--- src/rtl/timer_setter.sv ---
// timer_setter: debounced increase key steps the hours/minutes reminder threshold in set mode.
// Optional auto-repeat while held: define TIMER_SETTER_AUTO_REPEAT_EN.
module timer_setter #(
  parameter int DEBOUNCE_CYCLES = 1000000,
  parameter int DEFAULT_HOURS   = 10,
  parameter int DEFAULT_MINUTES = 0,
  parameter int REPEAT_DELAY    = 50000000,
  parameter int REPEAT_PERIOD   = 20000000
) (
  input  logic       clk,
  input  logic       reset,
  input  logic       set_mode,
  input  logic       set_select,
  input  logic       increase_key,
  input  logic       visible,
  output logic [4:0] hours,
  output logic [5:0] minutes
);
  localparam int CW = $clog2(DEBOUNCE_CYCLES + 1);
  logic sync1, sync2, stable, stable_last, press, en, bump;
  logic [CW-1:0] cnt;
  assign press = stable & ~stable_last;
  assign en = set_mode & visible;
`ifdef TIMER_SETTER_AUTO_REPEAT_EN
  localparam int RMAX = (REPEAT_DELAY > REPEAT_PERIOD) ? REPEAT_DELAY : REPEAT_PERIOD;
  localparam int RW = $clog2(RMAX + 1);
  logic [RW-1:0] rpt_cnt;
  logic rpt_active, rpt_first, rpt_fire;
  // rpt_cnt holds the number of edges elapsed since the last increment
  assign rpt_fire = rpt_active & stable & en &
                    (rpt_cnt == (rpt_first ? RW'(REPEAT_DELAY) : RW'(REPEAT_PERIOD)));
  assign bump = (press & en) | rpt_fire;
  always_ff @(posedge clk or posedge reset) begin
    if (reset) begin
      rpt_active <= 1'b0;
      rpt_first  <= 1'b0;
      rpt_cnt    <= '0;
    end else if (!(stable & en)) begin
      rpt_active <= 1'b0;
      rpt_cnt    <= '0;
    end else if (press) begin
      rpt_active <= 1'b1;
      rpt_first  <= 1'b1;
      rpt_cnt    <= RW'(1);
    end else if (rpt_fire) begin
      rpt_first <= 1'b0;
      rpt_cnt   <= RW'(1);
    end else if (rpt_active) begin
      rpt_cnt <= rpt_cnt + RW'(1);
    end
  end
`else
  assign bump = press & en;
`endif
  always_ff @(posedge clk or posedge reset) begin
    if (reset) begin
      sync1       <= 1'b0;
      sync2       <= 1'b0;
      stable      <= 1'b0;
      stable_last <= 1'b0;
      cnt         <= '0;
      hours       <= 5'(DEFAULT_HOURS);
      minutes     <= 6'(DEFAULT_MINUTES);
    end else begin
      sync1       <= increase_key;
      sync2       <= sync1;
      stable_last <= stable;
      if (sync2 == stable) cnt <= '0;
      else if (cnt == CW'(DEBOUNCE_CYCLES - 1)) begin
        stable <= sync2;
        cnt    <= '0;
      end else cnt <= cnt + CW'(1);
      if (bump && set_select) hours <= (hours == 5'd23) ? 5'd0 : hours + 5'd1;
      if (bump && !set_select) minutes <= (minutes == 6'd59) ? 6'd0 : minutes + 6'd1;
    end
  end
endmodule

--- config.mk ---
export PLATFORM = ihp-sg13g2
export DESIGN_NAME = timer_setter
export DESIGN_NICKNAME = d
export VERILOG_FILES = /design/src/rtl/timer_setter.sv
export SDC_FILE = /design/constraint.sdc
export NUM_CORES = 1
export LEC_CHECK = 0
export BUFFER_PORTS_ARGS = -buffer_cell sg13g2_buf_1
export CAP_MARGIN = 20
export CORE_MARGIN = 20
export CORE_UTILIZATION = 30
export DETAILED_ROUTE_END_ITERATION = 8
export PLACE_DENSITY_LB_ADDON = 0.25
export SYNTH_ARGS = -nofsm -noshare
export SYNTH_HDL_FRONTEND = slang
export SYNTH_SLANG_ARGS = --single-unit
--- constraint.sdc ---
create_clock -name clk -period 1.3 [get_ports clk]
set_input_delay 0.065 -clock clk [delete_from_list [all_inputs] [get_ports clk]]
set_output_delay 0.065 -clock clk [all_outputs]
set_load 0.05 [all_outputs]
==> summary.md, run 1 <==
| Metric | Value |
|---|---|
| Final critical-path share of the clock period | `between 90 and 100%` |
| Starting Density | `a little under a third` |
| Standby leakage power | `approximately 410 nW` |
| Via count | `1266` |
| Nature of the critical path startpoint | `flip-flop` |
| Post-detailed-routing wire length | `a little under 5 mm` |
| Length in cells of the worst reg-to-reg path | `5` |
| Die Outline Area | `~20000 µm²` |
| Root Buffer Master | `buf_4` |
| Signal arrival time at the worst endpoint | `1.29 ns` |
| Setup violators final | `0` |
| Number of cells on the critical path | `5` |
| Summed negative setup slack over all endpoints | `0 ns` |
| Post-synth top area share | `between 50% and 60%` |
| Count of antenna-violating nets left after detailed routing | `0` |
| Maximum vdd drop | `3540 µV` |
| Clock share of power | `26.1%` |
| Comb pwr share | `between 2 and 2.5%` |
| Internal portion of total power | `~1.7 mW` |
| Number of antenna violations at the first check in global routing | `0` |
| Mean Syn Cell Area | `18.3 µm²` |
| Count leader, synth | `dfrbpq_1` |
| Count of synthesis-stage warnings from yosys | `1` |
| Nature of the critical path endpoint | `flip-flop` |
| Largest fanout on the critical path | `7` |
| Total number of tap cells | `0` |
| RSZ-0062 raised after global routing | `false` |
| Slack of the worst reg-to-reg path | `about 0.10 ns` |
| Worst-path clk slew | `about 0.04 ns` |
| Max transition margin | `88.7%` |
| Portion of the post-synthesis area used by sequential elements | `between 50% and 60%` |
| Core area | `between 9000 and 10000 µm²` |
| Last weighted congestion value of the routability-driven placer | `0.461` |
| Initial DRC count | `66` |
| Worst clock skew | `between 0.008 and 0.009 ns` |
| Pwr/cell area | `586 nW/µm²` |
| WS Path Type | `flip-flop to flip-flop` |
| Remaining routing DRC violations | `0` |
| Pin count of the biggest net entering global routing | `9` |
| Most frequent cells after synthesis | `35 x dfrbpq_1, 18 x nor2_1, 12 x inv_1` |
| Fraction of final layout cells sized beyond drive strength 1 | `around 5.6%` |
| Maximum clock insertion buffer count | `2` |
| CTS tree | `built` |
| Vias per cell | `5.94` |
| Result of the run | `finished clean` |
| Placed wire-length estimate | `approximately 3.5 mm` |
| First-pass GRT wire length | `7.75 mm` |
| Cell taking the most area after synthesis | `dfrbpq_1` |
| CP delay by family, top | `simple AND/OR/NAND/NOR gates` |
| PortBufs | `16` |
| Antenna Cells | `0` |
| GR Util All Layers | `around 3.6%` |
| Number of gates given a new drive strength after cts | `0` |
| Number of max-cap violations | `0` |
| Register bit total from synthesis | `35` |
| Drt wl/cell | `around 23 µm` |
| Die height | `141 µm` |
| Total Nets Final | `about 220` |
| Fmax | `~840 MHz` |
| Area of the mapped netlist | `3060 µm²` |
| Critical Path Start | `cnt[7]$_DFF_PP0_` |
| Horiz. Die Dim | `about 140 µm` |
| Distinct cell type count of the synthesized netlist | `27` |
| Sequence of cells on the critical path | `nand4_1 -> or4_1 -> buf_1 -> o21ai_1 -> a221oi_1` |
| Cell count after synthesis | `roughly 170` |
| Slew at the pin with the worst max-slew slack | `between 0.2 and 0.3 ns` |
| Nets in the synthesized netlist | `about 170` |
| Worst hold-check path type | `input pin to flip-flop` |
| Switching power share of the total | `between 10% and 20%` |
| Top area cells in the synthesized netlist | `dfrbpq_1 56%, nor2_1 4.3%, xnor2_1 4.3%, xor2_1 4.3%, mux2_1 3.0%` |
| Count of final hold-check violations | `0` |
| Crit path largest cell delay | `0.33 ns` |
| Data required time of the critical path | `1.39 ns` |
| Pins over their slew limit | `0` |
| FF-to-FF End | `cnt[17]$_DFF_PP0_` |
| Cell type of the slowest stage on the worst timing path | `or4_1` |
| Rows | `26` |
| Detailed-routing iteration count for the pre-antenna-repair pass | `4` |
| Clock Sink Count | `35` |
| Pins over their fanout limit | `0` |
| Clock period minus worst slack | `~1.2 ns` |
| Net load switching power | `between 0.2 and 0.3 mW` |
| Most instantiated flip-flop cell in the synthesis netlist | `dfrbpq_1` |
| Remaining global-route overflow | `0` |
| Sequential fraction of design power | `a little under three quarters` |
| Vias in the first global route | `1315` |
| Total CTS buffers | `9` |
| Count of H-tree levels built during CTS | `3` |
| Skew-Pair Late Insertion Delay | `approximately 0.23 ns` |
| Final hold slack | `roughly 0.099 ns` |
| Number of ports placed on the die boundary | `17` |
| R2R Path Start | `cnt[7]$_DFF_PP0_` |
| Area growth from synthesis to layout | `12.9%` |
| Worst Path Buf+Inv | `1` |
| Capturing element of the worst setup path | `cnt[17]$_DFF_PP0_` |
[kinds of logic after synthesis]
group,share of synthesized area [%]
simple gates,24.2
flops,56.0
xor+xnor,8.54
buf+inv,3.32
compound gates,4.98
mux,2.96
[per-stage QoR]
step / instance area, µm² / utilization (%) / instances / total power [mW] / setup slack (ns)
final: 3450 / 34.9 / 213 / 2.02 / 0.104
after global routing: 3450 / 34.9 / 213 / 2.09 / 0.00679
after CTS: 3440 / 34.7 / 211 / 2.05 / 0.0934
after detailed placement: 3270 / 33.0 / 196 / 1.51 / 0.0983
after global placement: 3270 / 33.0 / 196 / 1.51 / 0.128
after floorplan: 3060 / - / 167 / 1.49 / 0.110
[cell usage in the layout, fill, tap and decap left out]
cell           instances
dfrbpq_1              35
buf_1                 34
nor2_1                18
inv_1                 17
nand3_1               10
nand2_1                9
xor2_1                 9
xnor2_1                9
buf_4                  9
nand4_1                8
o21ai_1                7
nand2b_1               6
nor4_1                 6
mux2_1                 5
nor3_1                 5
a221oi_1               4
or3_1                  3
nor2b_1                3
and2_1                 3
a21oi_1                2
and3_1                 2
or2_1                  2
or4_1                  1
nor4_2                 1
or3_2                  1
and4_1                 1
a21o_1                 1
dlygate4sd3_1          1
buf_2                  1
[worst reg2reg max path, stage delays in order (launching register included)]
cell and delay [ns]:
dfrbpq_1 0.25, nand4_1 0.18, or4_1 0.33, buf_1 0.13, o21ai_1 0.11, a221oi_1 0.08
[sequential cells by signal (all words and copies together), names as in the netlist]
register	cells
sync1	1
hours	5
minutes	6
sync2	1
stable	1
cnt	20
stable_last	1
[routing by layer]
metal	share of wire, %	vias to the layer above	track usage [%]	routed length [µm]
Metal5	0	-	0	0
Metal4	2.4	0	0	118
Metal3	44	22	5.82	2150
Metal2	53	548	8.96	2560
Metal1	-	696	-	-
[timing repair]
item                                    CTS  global route
endpoints found under the setup margin    0             2
hold buffers                              1             0
setup buffers                             0             2
endpoints found under the hold margin     1             0
[power groups by stage]
| stage | Clock (mW) | Sequential (mW) | Combinational [mW] |
|---|---|---|---|
| 3_3_place_gp | 0 | 1.47 | 0.0428 |
| 6_report | 0.529 | 1.45 | 0.0434 |
| 2_1_floorplan | 0 | 1.47 | 0.0229 |
| 5_1_grt | 0.587 | 1.45 | 0.0500 |
| 3_5_place_dp | 0 | 1.47 | 0.0423 |
| 4_1_cts | 0.553 | 1.45 | 0.0445 |
[final cells by class]
class	instances	area, µm²
clock buffer	9	131
clock inverter	5	27.2
fill	646	6450
inverter	12	65.3
multi-input combinational	116	1240
sequential	35	1710
timing repair buffer	36	272
[how the worst min path moves through the flow]
stage | startpoint | to | slack (ns) | depth (start not counted)
after detailed placement | increase_key | sync1$_DFF_PP0_ | 0.15 | 1
final | set_select | minutes[1]$_DFFE_PP0P_ | 0.1 | 3
after floorplan | increase_key | sync1$_DFF_PP0_ | 0.1 | 0
after global routing | set_select | minutes[0]$_DFFE_PP0P_ | 0.09 | 3
after CTS | set_select | minutes[1]$_DFFE_PP0P_ | 0.08 | 3
after global placement | increase_key | sync1$_DFF_PP0_ | 0.15 | 1
Note: power is estimated with default switching activity, not from simulation.
==> run 2, diff against run 1 <==
--- a/config.mk
+++ b/config.mk
@@ -8,9 +8,9 @@
 export BUFFER_PORTS_ARGS = -buffer_cell sg13g2_buf_1
 export CAP_MARGIN = 20
 export CORE_MARGIN = 20
-export CORE_UTILIZATION = 30
+export CORE_UTILIZATION = 45
 export DETAILED_ROUTE_END_ITERATION = 8
-export PLACE_DENSITY_LB_ADDON = 0.25
+export PLACE_DENSITY = 0.65
 export SYNTH_ARGS = -nofsm -noshare
 export SYNTH_HDL_FRONTEND = slang
 export SYNTH_SLANG_ARGS = --single-unit
==> run 2 against run 1 <==
Effect of this change: sequential cell count unchanged; non-clock buffer count decreased by 3; wire length decreased by 7.8%; critical endpoint unchanged; critical path type unchanged.
==> summary.md, run 2 (synthesis gave the netlist of run 1 again) <==
| Metric | Value |
|---|---|
| Result of the run | `finished clean (unchanged)` |
| Count of final hold-check violations | `0 (unchanged)` |
| Maximum clock insertion buffer count | `2 (unchanged)` |
| PortBufs | `16 (unchanged)` |
| Slack of the critical path | `0.0814 ns (was 0.104 ns)` |
| GR Util All Layers | `4.45% (was 3.60%)` |
| Pins over their slew limit | `0 (unchanged)` |
| Count of antenna-violating nets left after detailed routing | `0 (unchanged)` |
| Nature of the critical path endpoint | `flip-flop (unchanged)` |
| Skew-Pair Late Insertion Delay | `0.22 ns (was 0.23 ns)` |
| Final core utilization | `52.7% (was 34.9%)` |
| CP delay by family, top | `simple AND/OR/NAND/NOR gates (unchanged)` |
| Pins over their fanout limit | `0 (unchanged)` |
| Register bank with the most flops | `cnt (unchanged)` |
| Number of fill cells | `359 (was 646)` |
| Rows | `21 (was 26)` |
| Die height | `122 µm (was 141 µm)` |
| Clock Sink Count | `35 (unchanged)` |
| Post-CTS Setup Inserts | `0 (unchanged)` |
| Clock period minus worst slack | `1.22 ns (was 1.20 ns)` |
| Pwr/cell area | `584 nW/µm² (was 586 nW/µm²)` |
| Cell area after layout | `3430 µm² (was 3450 µm²)` |
| Commonest non-fill, non-tap cell in the layout | `dfrbpq_1 (unchanged)` |
| Sequence of cells on the critical path | `nand4_1 -> or4_1 -> or3_1 -> a221oi_1 (was nand4_1 -> or4_1 -> buf_1 -> o21ai_1 -> a221oi_1)` |
| Register area | `1710 µm² (unchanged)` |
| Area growth from synthesis to layout | `12.1% (was 12.9%)` |
| Vias per cell | `6.02 (was 5.94)` |
| Number of max-cap violations | `0 (unchanged)` |
| Core area | `6520 µm² (was 9910 µm²)` |
| Maximum vdd drop | `6230 µV (was 3540 µV)` |
| Die Outline Area | `15000 µm² (was 19900 µm²)` |
| Horiz. Die Dim | `122 µm (was 141 µm)` |
| Count of H-tree levels built during CTS | `3 (unchanged)` |
| Slack of the worst reg-to-reg path | `0.08 ns (was 0.10 ns)` |
| Final critical-path share of the clock period | `93.7% (was 92.0%)` |
| Worst clock skew | `0.00321 ns (was 0.00872 ns)` |
| Layout Cells excl Fill | `210 (was 213)` |
| Max reg flops | `20 (unchanged)` |
| Top library cells by usage in the layout, fill and taps aside | `35 x dfrbpq_1, 32 x buf_1, 18 x nor2_1 (was 35 x dfrbpq_1, 34 x buf_1, 18 x nor2_1)` |
| Worst Path Buf+Inv | `0 (was 1)` |
| Placed wire-length estimate | `3.41 mm (was 3.50 mm)` |
| Worst-path clk slew | `0.04 ns (about the same)` |
| Total number of tap cells | `0 (unchanged)` |
| Slew at the pin with the worst max-slew slack | `0.314 ns (was 0.283 ns)` |
| R2R Path Start | `cnt[8]$_DFF_PP0_ (was cnt[7]$_DFF_PP0_)` |
| Root Buffer Master | `buf_4 (unchanged)` |
| Antenna Cells | `0 (unchanged)` |
| Data required time of the critical path | `1.38 ns (was 1.39 ns)` |
| Last weighted congestion value of the routability-driven placer | `0.480 (was 0.461)` |
| First-pass GRT wire length | `7.57 mm (was 7.75 mm)` |
| Via count | `1264 (was 1266)` |
| Startpoint of the worst hold path | `set_select (unchanged)` |
| Total Nets Final | `213 (was 216)` |
| Vias in the first global route | `1363 (was 1315)` |
| Length in cells of the worst reg-to-reg path | `4 (was 5)` |
| Max transition margin | `87.5% (was 88.7%)` |
| Area of the multi-input gates | `1240 µm² (unchanged)` |
| Post-detailed-routing wire length | `4.45 mm (was 4.83 mm)` |
| Minimum setup slack after placement | `0.0983 ns (about the same)` |
| Cell area after placement | `3260 µm² (was 3270 µm²)` |
| Nature of the critical path startpoint | `flip-flop (unchanged)` |
| Fmax | `821 MHz (was 836 MHz)` |
| Setup violators final | `0 (unchanged)` |
| Depth of the worst hold-timing path | `3 (unchanged)` |
| Cells after DPL | `195 (was 196)` |
| WS Path Type | `flip-flop to flip-flop (unchanged)` |
| Number of gates given a new drive strength after cts | `0 (unchanged)` |
| Fraction of final layout cells sized beyond drive strength 1 | `5.24% (was 5.63%)` |
| Number of ports placed on the die boundary | `17 (unchanged)` |
| Worst hold-check path type | `input pin to flip-flop (unchanged)` |
| CTS tree | `built (unchanged)` |
| Standby leakage power | `208 nW (was 411 nW)` |
| Remaining global-route overflow | `0 (unchanged)` |
| FF-to-FF End | `cnt[17]$_DFF_PP0_ (unchanged)` |
| RSZ-0062 raised after global routing | `false (unchanged)` |
| Signal arrival time at the worst endpoint | `1.30 ns (was 1.29 ns)` |
| Drt wl/cell | `21.2 µm (was 22.7 µm)` |
| End point of the worst hold path | `minutes[0]$_DFFE_PP0P_ (was minutes[1]$_DFFE_PP0P_)` |
| Starting Density | `47.0% (was 30.9%)` |
| Pin count of the biggest net entering global routing | `9 (unchanged)` |
| Largest fanout on the critical path | `8 (was 7)` |
| Total CTS buffers | `9 (unchanged)` |
| Final hold slack | `0.0869 ns (was 0.0986 ns)` |
| Crit path largest cell delay | `0.35 ns (was 0.33 ns)` |
| Registers with the most flip-flops | `cnt: 20 flops, minutes: 6 flops, hours: 5 flops (unchanged)` |
| Initial DRC count | `50 (was 66)` |
| Final total power | `2.00 mW (was 2.02 mW)` |
| Remaining routing DRC violations | `0 (unchanged)` |
| Detailed-routing iteration count for the pre-antenna-repair pass | `4 (unchanged)` |
| Cell type of the slowest stage on the worst timing path | `or4_1 (unchanged)` |
| Number of antenna violations at the first check in global routing | `0 (unchanged)` |
| Summed negative setup slack over all endpoints | `0 ns (unchanged)` |
[run 2: cell types whose count changed in the layout (fill, tap and decap cells not counted)]
cell,previous run,this run
buf_2,1,0
buf_1,34,32
[run 2: layout make-up]
cell class | count | area share (%)
Sequential cell | 35 | 50.0
Multi-Input combinational cell | 116 | 36.3
Timing Repair Buffer | 33 | 7.24
Clock buffer | 9 | 3.81
Inverter | 12 | 1.90
Clock inverter | 5 | 0.793
[run 2: routing by layer]
layer   up-vias  GRT usage [%]  wire length [µm]
Metal1      690              -                 -
Metal2      557           11.0              2470
Metal3       17           7.18              1900
Metal4        0         0.0932                86
Metal5        -              0                 0
[run 2: power breakdown]
group          switching (mW)  internal, mW
logic                  0.0251        0.0131
registers             0.00677          1.45
clock network           0.244         0.265
total                   0.276          1.73
[run 2: repair_timing]
action / in CTS / in global routing
hold buffers: 1 / 0
hold endpoints to repair: 1 / 0
setup endpoints to repair: 0 / 1
[run 2: worst max path at each step]
stage	end	slack, ns	from	depth (start not counted)
2_1_floorplan	cnt[17]$_DFF_PP0_	0.11	cnt[0]$_DFF_PP0_	5
3_3_place_gp	cnt[17]$_DFF_PP0_	0.14	cnt[1]$_DFF_PP0_	4
5_1_grt	cnt[17]$_DFF_PP0_	0.002	cnt[8]$_DFF_PP0_	4
6_report	cnt[17]$_DFF_PP0_	0.08	cnt[8]$_DFF_PP0_	4
4_1_cts	cnt[17]$_DFF_PP0_	0.08	cnt[0]$_DFF_PP0_	4
3_5_place_dp	cnt[17]$_DFF_PP0_	0.1	cnt[0]$_DFF_PP0_	4
[run 2: worst reg2reg max path, stage by stage (launching register included)]
cell and delay, ns:
dfrbpq_1 0.23, nand4_1 0.20, or4_1 0.35, or3_1 0.18, a221oi_1 0.13
==> run 3, diff against run 2 <==
--- a/config.mk
+++ b/config.mk
@@ -7,7 +7,8 @@
 export LEC_CHECK = 0
 export BUFFER_PORTS_ARGS = -buffer_cell sg13g2_buf_1
 export CAP_MARGIN = 20
-export CORE_MARGIN = 20
+export CORE_ASPECT_RATIO = 0.7
+export CORE_MARGIN = 24
 export CORE_UTILIZATION = 45
 export DETAILED_ROUTE_END_ITERATION = 8
 export PLACE_DENSITY = 0.65
==> run 3 against run 2 <==
Effect of this change: highest routed layer unchanged; total power is 0.53% higher; maximum frequency is 0.19% higher; clock-buffer cell count unchanged; register-to-register slack barely moved; largest power group unchanged; critical path depth grew 2.
==> summary.md, run 3 (synthesis gave the netlist of run 1 again) <==
| Metric | Value |
|---|---|
| Result of the run | `finished clean (unchanged)` |
| Count of final hold-check violations | `0 (unchanged)` |
| Pins over their slew limit | `0 (unchanged)` |
| Via count | `1263 (was 1264)` |
| Last weighted congestion value of the routability-driven placer | `0.464 (was 0.480)` |
| Length in cells of the worst reg-to-reg path | `6 (was 4)` |
| Minimum setup slack after placement | `0.0571 ns (was 0.0983 ns)` |
| Maximum clock insertion buffer count | `2 (unchanged)` |
| Worst hold-check path type | `input pin to flip-flop (unchanged)` |
| Number of antenna violations at the first check in global routing | `0 (unchanged)` |
| Layout Cells excl Fill | `209 (was 210)` |
| Initial DRC count | `105 (was 50)` |
| Starting Density | `48.4% (was 47.0%)` |
| Number of gates given a new drive strength after cts | `0 (unchanged)` |
| Fraction of final layout cells sized beyond drive strength 1 | `5.74% (was 5.24%)` |
| Rows | `17 (was 21)` |
| Count of H-tree levels built during CTS | `3 (unchanged)` |
| Fmax | `822 MHz (was 821 MHz)` |
| Placed wire-length estimate | `3.49 mm (was 3.41 mm)` |
| Area growth from synthesis to layout | `11.9% (was 12.1%)` |
| Detailed-routing iteration count for the pre-antenna-repair pass | `4 (unchanged)` |
| Max transition margin | `89.0% (was 87.5%)` |
| Maximum vdd drop | `4040 µV (was 6230 µV)` |
| Total CTS buffers | `9 (unchanged)` |
| Registers with the most flip-flops | `cnt: 20 flops, minutes: 6 flops, hours: 5 flops (unchanged)` |
| Top library cells by usage in the layout, fill and taps aside | `35 x dfrbpq_1, 30 x buf_1, 18 x nor2_1 (was 35 x dfrbpq_1, 32 x buf_1, 18 x nor2_1)` |
| Number of max-cap violations | `0 (unchanged)` |
| Standby leakage power | `196 nW (was 208 nW)` |
| Vias per cell | `6.04 (was 6.02)` |
| Max reg flops | `20 (unchanged)` |
| Number of fill cells | `344 (was 359)` |
| Total Nets Final | `212 (was 213)` |
| Slew at the pin with the worst max-slew slack | `0.275 ns (was 0.314 ns)` |
| Final hold slack | `0.0852 ns (was 0.0869 ns)` |
| Data required time of the critical path | `1.39 ns (was 1.38 ns)` |
| Slack of the critical path | `0.0836 ns (was 0.0814 ns)` |
| RSZ-0062 raised after global routing | `false (unchanged)` |
| Commonest non-fill, non-tap cell in the layout | `dfrbpq_1 (unchanged)` |
| Worst-path clk slew | `0.04 ns (about the same)` |
| Skew-Pair Late Insertion Delay | `0.23 ns (was 0.22 ns)` |
| Core area | `6320 µm² (was 6520 µm²)` |
| Number of ports placed on the die boundary | `17 (unchanged)` |
| Pin count of the biggest net entering global routing | `9 (unchanged)` |
| Final total power | `2.01 mW (was 2.00 mW)` |
| Setup violators final | `0 (unchanged)` |
| Clock period minus worst slack | `1.22 ns (about the same)` |
| First-pass GRT wire length | `7.68 mm (was 7.57 mm)` |
| Nature of the critical path startpoint | `flip-flop (unchanged)` |
| PortBufs | `16 (unchanged)` |
| Remaining global-route overflow | `0 (unchanged)` |
| GR Util All Layers | `4.07% (was 4.45%)` |
| Die Outline Area | `17200 µm² (was 15000 µm²)` |
| Total number of tap cells | `0 (unchanged)` |
| Final critical-path share of the clock period | `93.6% (was 93.7%)` |
| Drt wl/cell | `22.5 µm (was 21.2 µm)` |
| WS Path Type | `flip-flop to flip-flop (unchanged)` |
| Vias in the first global route | `1310 (was 1363)` |
| Largest fanout on the critical path | `6 (was 8)` |
| Pins over their fanout limit | `0 (unchanged)` |
| Antenna Cells | `0 (unchanged)` |
| Cell area after layout | `3430 µm² (about the same)` |
| Summed negative setup slack over all endpoints | `0 ns (unchanged)` |
| Depth of the worst hold-timing path | `3 (unchanged)` |
| Die height | `117 µm (was 122 µm)` |
| Register bank with the most flops | `cnt (unchanged)` |
| Cells after DPL | `193 (was 195)` |
| Post-detailed-routing wire length | `4.70 mm (was 4.45 mm)` |
| Worst clock skew | `0.00565 ns (was 0.00321 ns)` |
| Nature of the critical path endpoint | `flip-flop (unchanged)` |
| Remaining routing DRC violations | `0 (unchanged)` |
| Signal arrival time at the worst endpoint | `1.31 ns (was 1.30 ns)` |
| Root Buffer Master | `buf_4 (unchanged)` |
| Pwr/cell area | `588 nW/µm² (was 584 nW/µm²)` |
| Cell area after placement | `3240 µm² (was 3260 µm²)` |
| Final core utilization | `54.2% (was 52.7%)` |
| Count of antenna-violating nets left after detailed routing | `0 (unchanged)` |
| Horiz. Die Dim | `147 µm (was 122 µm)` |
| Clock Sink Count | `35 (unchanged)` |
| CTS tree | `built (unchanged)` |
run 3: final cells by class:
cell class                 instances  area, µm²  share of cell area (%)
timing repair buffer              32        243                    7.10
inverter                          12       65.3                    1.91
sequential                        35       1710                    50.1
multi-input combinational        116       1240                    36.3
clock inverter                     5       27.2                   0.794
clock buffer                       9        131                    3.81
run 3: worst paths after layout:
| kind | to | from | slack [ns] |
|---|---|---|---|
| setup / recovery | cnt[16]$_DFF_PP0_ | cnt[1]$_DFF_PP0_ | 0.08 |
| hold / removal | minutes[1]$_DFFE_PP0P_ | set_select | 0.09 |
| setup reg to reg | cnt[16]$_DFF_PP0_ | cnt[1]$_DFF_PP0_ | 0.08 |
| hold reg to reg | sync2$_DFF_PP0_ | sync1$_DFF_PP0_ | 0.20 |
| max in group asynchronous | minutes[1]$_DFFE_PP0P_ | reset | 0.83 |
| min in group asynchronous | cnt[14]$_DFF_PP0_ | reset | 0.16 |
run 3: timing repair:
action                                  in CTS  in global routing
setup buffers                                0                  1
hold buffers                                 1                  0
endpoints found under the setup margin       0                  5
endpoints found under the hold margin        1                  0
run 3: worst max-delay path: stages, from the launching register on:
cell      delay, ns
dfrbpq_1       0.23
nand4_1        0.12
buf_2          0.11
or4_1          0.28
buf_1          0.13
o21ai_1        0.13
a221oi_1       0.09
run 3: report_power, final:
part / internal, mW / switching [mW]
sequential: 1.45 / 0.00700
clock: 0.265 / 0.255
combinational: 0.0130 / 0.0252
run 3: layer usage:
layer   track usage [%]  wire length [µm]  up-vias
Metal5                0                 0        -
Metal4                0                92        0
Metal3             6.41              2060       20
Metal2             10.3              2550      557
Metal1                -                 -      686
